$ cat config.mk
export PLATFORM = asap7
export DESIGN_NAME = count_ctrl_fsm_flat
export DESIGN_NICKNAME = d
export VERILOG_FILES = /design/src/rtl/count_ctrl_pkg.sv /design/src/rtl/count_ctrl_fsm_if.sv /design/src/rtl/key_debounce.sv /design/src/rtl/count_ctrl_fsm.sv /design/src/flat_wrapper.sv
export SDC_FILE = /design/constraint.sdc
export NUM_CORES = 1
export LEC_CHECK = 0
export BUFFER_PORTS_ARGS = -buffer_cell BUFx2_ASAP7_75t_R
export CAP_MARGIN = 30
export CORE_MARGIN = 2
export CORE_UTILIZATION = 55
export CORNER = BC
export DETAILED_ROUTE_END_ITERATION = 7
export PLACE_DENSITY = 0.83
export SLEW_MARGIN = 20
export SYNTH_ARGS = -nofsm -noshare
export SYNTH_HDL_FRONTEND = slang
export SYNTH_SLANG_ARGS = --single-unit
$ cat constraint.sdc
# times in ps, capacitances in fF
create_clock -name clk -period 220 [get_ports clk]
set_clock_uncertainty 15 [all_clocks]
set_input_delay 11 -clock clk [delete_from_list [all_inputs] [get_ports clk]]
set_output_delay 11 -clock clk [all_outputs]
set_load 3 [all_outputs]
$ cat src/rtl/count_ctrl_pkg.sv
// Shared types and defaults for the run/pause/clear counter controller.
// State encoding, default limits and the load-value clamp live here.
package count_ctrl_pkg;

    localparam int DEF_CNT_W           = 7;
    localparam int DEF_MAX_COUNT       = 99;
    localparam int DEF_DEBOUNCE_CYCLES = 500000;

    typedef enum logic [1:0] {
        ST_IDLE  = 2'd0,
        ST_RUN   = 2'd1,
        ST_PAUSE = 2'd2,
        ST_DONE  = 2'd3
    } state_e;

    // Up-count always starts from zero; down-count starts from the preset,
    // clamped so an out-of-range switch setting can never exceed the limit.
    function automatic int unsigned load_value(input logic up,
                                               input int unsigned preset,
                                               input int unsigned max_count);
        if (up)
            return 0;
        return (preset > max_count) ? max_count : preset;
    endfunction

endpackage

$ cat src/rtl/count_ctrl_fsm_if.sv
// Board-side signal bundle of the counter controller: strobe, keys, switches
// and the count/state outputs that feed the display decode.
interface count_ctrl_fsm_if #(
    parameter int CNT_W = count_ctrl_pkg::DEF_CNT_W
);
    logic             tick;
    logic             key_start_n;
    logic             key_clr_n;
    logic             up_down;
    logic             wrap_en;
    logic [CNT_W-1:0] preset;
    logic [CNT_W-1:0] count;
    logic [1:0]       state;
    logic             running;
    logic             done;

    modport master (
        output tick, key_start_n, key_clr_n, up_down, wrap_en, preset,
        input  count, state, running, done
    );

    modport slave (
        input  tick, key_start_n, key_clr_n, up_down, wrap_en, preset,
        output count, state, running, done
    );
endinterface

$ cat src/rtl/key_debounce.sv
// Synchronises and debounces one raw active-low pushbutton and emits a
// one-cycle press pulse on the accepted high-to-low transition.
module key_debounce
    import count_ctrl_pkg::*;
#(
    parameter int DEBOUNCE_CYCLES = DEF_DEBOUNCE_CYCLES
) (
    input  logic clk,
    input  logic rst_n_a,
    input  logic key_n,
    output logic press
);

    localparam int            CW   = $clog2(DEBOUNCE_CYCLES + 1);
    localparam logic [CW-1:0] LAST = CW'(DEBOUNCE_CYCLES - 1);

    logic [1:0]    sync;
    logic [1:0]    vld;
    logic          level;
    logic          level_d;
    logic          armed;
    logic [CW-1:0] cnt;

    // A key held through reset must be seen released before it may fire, so
    // presses stay disarmed until a valid synchronised high is observed.
    always_ff @(posedge clk or negedge rst_n_a) begin
        if (!rst_n_a) begin
            // NOTE: synchroniser and level reset to 1 (released) so leaving reset never looks like a press.
            sync    <= 2'b11;
            vld     <= 2'b00;
            level   <= 1'b1;
            level_d <= 1'b1;
            armed   <= 1'b0;
            cnt     <= '0;
            press   <= 1'b0;
        end else begin
            // NOTE: non-blocking throughout so every flop samples pre-edge values.
            sync    <= {sync[0], key_n};
            vld     <= {vld[0], 1'b1};
            level_d <= level;
            press   <= level_d & ~level & armed;
            if (vld[1] && sync[1])
                armed <= 1'b1;

            if (sync[1] == level) begin
                cnt <= '0;
            end else if (cnt == LAST) begin
                level <= sync[1];
                cnt   <= '0;
            end else begin
                cnt <= cnt + CW'(1);
            end
        end
    end

endmodule

$ cat src/rtl/count_ctrl_fsm.sv
// Run/pause/clear controller owning the two-digit count register, direction,
// wrap/saturate policy and the terminal-count pulse.
module count_ctrl_fsm
    import count_ctrl_pkg::*;
#(
    parameter int CNT_W           = DEF_CNT_W,
    parameter int MAX_COUNT       = DEF_MAX_COUNT,
    parameter int DEBOUNCE_CYCLES = DEF_DEBOUNCE_CYCLES
) (
    input  logic clk,
    input  logic rst_n_a,
    count_ctrl_fsm_if.slave bus
);

    localparam logic [CNT_W-1:0] MAX_C = CNT_W'(MAX_COUNT);

    logic             start_ev;
    logic             clr_ev;
    state_e           state_q;
    logic [CNT_W-1:0] count_q;
    logic             done_q;
    logic [CNT_W-1:0] load_val;
    logic [CNT_W-1:0] step_val;
    logic             hit_end;

    key_debounce #(.DEBOUNCE_CYCLES(DEBOUNCE_CYCLES)) u_start_key (
        .clk     (clk),
        .rst_n_a (rst_n_a),
        .key_n   (bus.key_start_n),
        .press   (start_ev)
    );

    key_debounce #(.DEBOUNCE_CYCLES(DEBOUNCE_CYCLES)) u_clr_key (
        .clk     (clk),
        .rst_n_a (rst_n_a),
        .key_n   (bus.key_clr_n),
        .press   (clr_ev)
    );

    // Next count for a tick; hit_end flags a limit reached with wrap disabled.
    always_comb begin
        // NOTE: every output gets a default first so no path infers a latch.
        step_val = count_q;
        hit_end  = 1'b0;
        load_val = CNT_W'(load_value(bus.up_down, 32'(bus.preset), 32'(MAX_COUNT)));
        if (bus.up_down) begin
            if (count_q >= MAX_C) begin
                if (bus.wrap_en) step_val = '0;
                else             hit_end  = 1'b1;
            end else begin
                step_val = count_q + CNT_W'(1);
            end
        end else begin
            if (count_q == '0) begin
                if (bus.wrap_en) step_val = MAX_C;
                else             hit_end  = 1'b1;
            end else begin
                step_val = count_q - CNT_W'(1);
            end
        end
    end

    always_ff @(posedge clk or negedge rst_n_a) begin
        if (!rst_n_a) begin
            state_q <= ST_IDLE;
            count_q <= '0;
            done_q  <= 1'b0;
        end else begin
            done_q <= 1'b0;
            case (state_q)
                ST_IDLE: begin
                    if (clr_ev)
                        count_q <= load_val;
                    else if (start_ev)
                        state_q <= ST_RUN;
                end
                ST_RUN: begin
                    // Clear beats start and tick; start with a tick keeps the step.
                    if (clr_ev) begin
                        state_q <= ST_IDLE;
                        count_q <= load_val;
                    end else begin
                        if (bus.tick)
                            count_q <= step_val;
                        if (start_ev) begin
                            state_q <= ST_PAUSE;
                        end else if (bus.tick && hit_end) begin
                            state_q <= ST_DONE;
                            done_q  <= 1'b1;
                        end
                    end
                end
                ST_PAUSE: begin
                    if (clr_ev) begin
                        state_q <= ST_IDLE;
                        count_q <= load_val;
                    end else if (start_ev) begin
                        state_q <= ST_RUN;
                    end
                end
                ST_DONE: begin
                    if (clr_ev || start_ev) begin
                        state_q <= ST_IDLE;
                        count_q <= load_val;
                    end
                end
                default: state_q <= ST_IDLE;
            endcase
        end
    end

    assign bus.count   = count_q;
    assign bus.state   = state_q;
    assign bus.running = (state_q == ST_RUN);
    assign bus.done    = done_q;

endmodule
$ cat src/flat_wrapper.sv
// flat-port wrapper written by rule: the top's interface ports become plain ports
module count_ctrl_fsm_flat import count_ctrl_pkg::*;
#(
    parameter int CNT_W           = DEF_CNT_W,
    parameter int MAX_COUNT       = DEF_MAX_COUNT,
    parameter int DEBOUNCE_CYCLES = DEF_DEBOUNCE_CYCLES
)
  (clk, rst_n_a, bus_tick, bus_key_start_n, bus_key_clr_n, bus_up_down, bus_wrap_en, bus_preset, bus_count, bus_state, bus_running, bus_done);
  count_ctrl_fsm_if #(.CNT_W(CNT_W)) bus_i ();
  input  logic clk;
  input  logic rst_n_a;
  input wire logic [$bits(bus_i.tick)-1:0] bus_tick;
  input wire logic [$bits(bus_i.key_start_n)-1:0] bus_key_start_n;
  input wire logic [$bits(bus_i.key_clr_n)-1:0] bus_key_clr_n;
  input wire logic [$bits(bus_i.up_down)-1:0] bus_up_down;
  input wire logic [$bits(bus_i.wrap_en)-1:0] bus_wrap_en;
  input wire logic [$bits(bus_i.preset)-1:0] bus_preset;
  output wire logic [$bits(bus_i.count)-1:0] bus_count;
  output wire logic [$bits(bus_i.state)-1:0] bus_state;
  output wire logic [$bits(bus_i.running)-1:0] bus_running;
  output wire logic [$bits(bus_i.done)-1:0] bus_done;
  assign bus_i.tick = bus_tick;
  assign bus_i.key_start_n = bus_key_start_n;
  assign bus_i.key_clr_n = bus_key_clr_n;
  assign bus_i.up_down = bus_up_down;
  assign bus_i.wrap_en = bus_wrap_en;
  assign bus_i.preset = bus_preset;
  assign bus_count = bus_i.count;
  assign bus_state = bus_i.state;
  assign bus_running = bus_i.running;
  assign bus_done = bus_i.done;
  count_ctrl_fsm #(.CNT_W(CNT_W), .MAX_COUNT(MAX_COUNT), .DEBOUNCE_CYCLES(DEBOUNCE_CYCLES)) u_core (.clk(clk), .rst_n_a(rst_n_a), .bus(bus_i));
endmodule
After elaboration in Yosys (flattened, before gate mapping). Index checks and enable logic that the tools add are counted.

Reduce and logical (&&, ||, !) cells: 11. Bitwise logic cells: 8. Equality and inequality tests: 14. Add/sub/neg operators: 4. Order comparisons: 2. Mux-type cells: 33.

Operators with widths (number): $mux 7 (11); $mux 19 (4); $add 19x1->19 const B (2); $eq 19x19->1 const B (2); $pmux 7 s3 (1); $mux 2 (7); $ne 5x5->1 const B (2); $mux 1 (9); $pmux 2 s4 (1); $add 7x1->7 const B (1); $ge 7x7->1 const B (1); $gt 7x7->1 const B (1); $logic_not 7->1 (1); $sub 7x1->7 const B (1); $reduce_and 5->1 (1); $and 1x1->1 (4); $eq 2x2->1 const B (2); $ne 2x1->1 const B (2); $ne 4x1->1 const B (1); $not 1->1 (4); $reduce_and 2->1 (2); $logic_and 1x1->1 (3); $ne 3x2->1 const B (1); $reduce_and 3->1 (1); 6 further kinds (7).

Output and inout bits: 11. Register bits: 64. Logic and storage cells: 89.

Logic depth before layout (Yosys ltp).
Word-level depth: 8. Gate-level depth with buffers: 7. Gate-level depth less buffers: 5.

Modules after synthesis. From an unflattened synthesis, not the netlist that was laid out.

Cells, all modules: 330. Area, all modules: 51.351 um^2.

Modules (own cells, without submodules): key_debounce (sequential area each 10.235 um^2, cells an instance 102, area each 17.788 um^2, instances 2); count_ctrl_fsm (sequential area each 3.791 um^2, cells an instance 126, area each 15.776 um^2, instances 1).

Worst setup path before layout. Ideal clock, no wire load.

Kind: reg-to-reg. From: reg u_core.u_clr_key.cnt[0]. To: reg u_core.u_clr_key.cnt[14]. Slack: -26.2 ps. Library setup time: 14.6 ps. Required time: 190.4 ps. Cell stages (with the launch flop): 7. Data arrival time: 216.6 ps. Clock period less this slack: 246.2 ps. Cell sequence: DFFASRHQNx1 -> OR5x1 -> BUFx3 -> OR5x2 -> OR3x2 -> XOR2x2 -> AND2x2.

Cells in the longest elaborated chain, start to end: 3. Elaborated cells on any way between the ends: 4. Those cells by class: add/sub (1); eq/ne (1); mux (2).

RTL lines: start, declared (RTL line key_debounce.sv:22) `logic [CW-1:0] cnt;`; start signal, assigned (RTL line key_debounce.sv:51) `cnt <= cnt + CW'(1);`; $add 19x1->19 or $eq 19x19->1 (tied branches) (RTL line key_debounce.sv:51, key_debounce.sv:47); $mux 19 * (RTL line key_debounce.sv:47) `end else if (cnt == LAST) begin`; $mux 19 * (RTL line key_debounce.sv:45) `if (sync[1] == level) begin`.

Mark *: on every way between the ends. The rest lies on a longest branch, timed or not. A chain may end at the register's enable or synchronous reset.

Worst setup path in the final report.
From: reg u_core.u_clr_key.cnt[1]. To: reg u_core.u_clr_key.cnt[14].

Same word-level chain as after synthesis.

==> results.sh <==
export IMPL_status="finished with violations"
export IMPL_violations="setup timing"
export IMPL_busiest_layer="M3"
export IMPL_cts_clk_slew_worst_paths_ps=26
export IMPL_max_freq_mhz=4360
export IMPL_grt_overflow=0
export IMPL_min_period_ps=230
export IMPL_total_leakage_power_uw=0.0367
export IMPL_yosysTopAreaCell="DFFASRHQNx1"
export IMPL_grt_max_degree=35
export IMPL_ant_nets=0
export IMPL_vias_per_cell=6.52
export IMPL_slew_headroom=0.690
export IMPL_synthFlopType="DFFASRHQNx1"
export IMPL_hold_slack_ps=4.13
export IMPL_cts_buffers=9
export IMPL_antenna_cells=0
export IMPL_ys_warn_count=1
export IMPL_netlist_area_um2=49.5
export IMPL_end_kind="register"
export IMPL_path_max_fanout=6
export IMPL_worstHoldPathType="input port to register"
export IMPL_dr_first_iter_drc_count=83
export IMPL_grt_use_total=0.0650
export IMPL_num_nets_final=519
export IMPL_syn_inst=334
export IMPL_grt_pass1_wl_um=1590
export IMPL_clock_sinks=62
export IMPL_seqCellArea_um2=23.5
export IMPL_hp_start="bus_preset[6]"
export IMPL_vias=3768
export IMPL_min_period_over_period=1.04
export IMPL_yosys_top_cells_area="DFFASRHQNx1 47%, AND3x1 6.9%, NAND2x1 4.4%"
export IMPL_fin_cells=578
export IMPL_clk_latency_ps=46
export IMPL_drv_slew=0
export IMPL_port_buffers=24
export IMPL_post_drt_wl_per_cell_um=1.67
export IMPL_finalWirelength_um=963
export IMPL_min_path_cells=5
export IMPL_hpwlAfterDp_um=693
export IMPL_synth_top_area_share=0.475
export IMPL_use_m3=0.147
export IMPL_worst_ep_required_time_ps=238
export IMPL_nFillCells=427
export IMPL_clockRootBuffer="BUFx2"
export IMPL_drt_pre_antenna_iters=4
export IMPL_routabilityCongestion=0.549
export IMPL_dieWidth_um=13.5
export IMPL_synthDistinctLibCells=36
export IMPL_timing_rr_end="u_core.u_clr_key.cnt[14]"
export IMPL_min_to="u_core.bus.count[6]"
export IMPL_io_pins=25
export IMPL_total_power_uw=666
export IMPL_dieArea_um2=182
export IMPL_final_util=0.744
export IMPL_ys_ff_latch=62
export IMPL_grtUsagem2=0.134
export IMPL_h_tree_depth=3
export IMPL_hold_viol=0
export IMPL_cts_tree="done"
export IMPL_grt_use_m4=0.0188
export IMPL_drcViolationCount=0
export IMPL_yosys_top_cells_count="62 x DFFASRHQNx1, 39 x AND3x1, 27 x INVx1, 25 x NAND2x1, 18 x OR3x1"
export IMPL_worstSetupStartpointType="register"
export IMPL_yosysSeqAreaShare=0.475
export IMPL_rsz0062_at_grt="true"
export IMPL_r2r_cells=5
export IMPL_rrSetupSlack_ps=-10
export IMPL_dp_cells=518
export IMPL_grt_pass1_vias=3556
export IMPL_peakVddDrop_uv=4310
export IMPL_synth_most_common_cell="DFFASRHQNx1"
export IMPL_clk_path_buf_depth=2
export IMPL_worst_slack_ps=-9.60
export IMPL_multi_input_area_um2=23.7
export IMPL_initial_utilization=0.574
export IMPL_syn_avg_cell_area_um2=0.148
export IMPL_async_flop_share=1.00
export IMPL_path_class="register to register"
export IMPL_num_rows=34
export IMPL_finalSetupViolations=6
export IMPL_arrival_ps=247
export IMPL_drive_gt1_frac=0.402
export IMPL_drv_cap=0
export IMPL_die_h_um=13.5
export IMPL_tightest_slew_ps=99.3
export IMPL_coreArea_um2=86.3
export IMPL_syn_to_final_growth_pct=29.6
export IMPL_pwr_density_cell_mw_per_mm2=10400
export IMPL_crit_reg2reg_launch="u_core.u_clr_key.cnt[1]"
## kinds of logic (layout without fill, tap and decap cells)
logic type	count (synthesis)	count (layout)	share of synthesized area
AO/OA/AOI/OAI	56	56	0.131
AND/OR/NAND/NOR	159	159	0.305
other	1	63	0.000884
flip-flops	62	62	0.475
XOR/XNOR	12	12	0.0392
buffers and inverters	44	158	0.0495
## worst max path at each step
stage | from | to | slack (ps) | cells past startpoint
after floorplan | u_core.u_clr_key.cnt[1] | u_core.u_clr_key.cnt[14] | -25 | 6
after global placement | u_core.u_clr_key.cnt[3] | u_core.u_clr_key.cnt[14] | -5 | 5
after detailed placement | u_core.u_clr_key.cnt[3] | u_core.u_clr_key.cnt[16] | -8 | 5
after CTS | u_core.u_clr_key.cnt[0] | u_core.u_clr_key.cnt[14] | -7 | 5
after global routing | u_core.u_clr_key.cnt[1] | u_core.u_clr_key.cnt[14] | -11 | 5
final | u_core.u_clr_key.cnt[1] | u_core.u_clr_key.cnt[14] | -10 | 5
## cells in the final DEF (no fill, tap or decap), types with 5 or more instances in the layout
master,netlist,layout
OR3x1,18,17
DFFASRHQNx1,62,62
OR4x1,8,8
OA21x2,14,14
AO21x1,7,7
TIEHIx1,1,63
OR2x2,12,12
NOR2x1,9,9
NAND2x1,25,25
OR5x1,5,5
XOR2x2,11,11
INVx1,27,27
AND2x2,14,14
OA211x2,6,6
OAI21x1,12,12
AND3x1,39,39
BUFx3,2,54
AOI21x1,5,5
BUFx2,15,66
AND4x1,10,10
## worst max-delay path, cell delays in order, from the launching register on
cell and delay, ps:
DFFASRHQNx1 46, OR5x1 37, OR5x2 47, OR3x2 31, XOR2x2 25, AND2x2 14
## registers in the layout (all words and copies together) (netlist names), 2 cells and up
| register | flops |
|---|---|
| u_core.u_clr_key.cnt | 19 |
| u_core.u_start_key.cnt | 19 |
| u_core.bus.count | 7 |
| u_core.bus.state | 2 |
| u_core.u_clr_key.sync | 2 |
| u_core.u_start_key.sync | 2 |
## through the flow
step	setup WS, ps	TNS [ps]	instance area (um^2)
after floorplan	-24.6	-116	52.4
after global placement	-5.08	-9.63	59.1
after detailed placement	-7.54	-18.7	59.1
after CTS	-6.96	-16.0	63.4
after global routing	-11.3	-40.3	64.1
final	-9.60	-25.4	64.1
## layer usage
metal  vias to the layer above  wire (um)
M1                        1452          -
M2                        2053        313
M3                         240        538
M4                          23         93
M5                           0         17
M6                           0          0
M7                           -          0
## what timing repair did
action | in CTS | in global routing
pin swaps | 5 | 6
setup buffers | 4 | 7
resized for setup | 1 | 2
hold buffers | 33 | 0
gates cloned | 0 | 0
hold endpoints to repair | 39 | 0
endpoints found under the setup margin | 8 | 15
## final cells by class
type,count,share of cell area
clock buffers,12,0.0193
repair buffers,115,0.147
flip-flops and latches,62,0.366
clock inverters,4,0.00523
inverters,27,0.0184
well taps,68,0.0309
tie cells,63,0.0430
multi-input cells,227,0.370
## power by group
| part | internal (uW) | switching [uW] | total (uW) |
|---|---|---|---|
| Sequential | 257 | 4.42 | 261 |
| Clock | 137 | 166 | 303 |
| Combinational | 46.6 | 55.0 | 102 |
No activity file was read; power rests on OpenSTA's default activity.
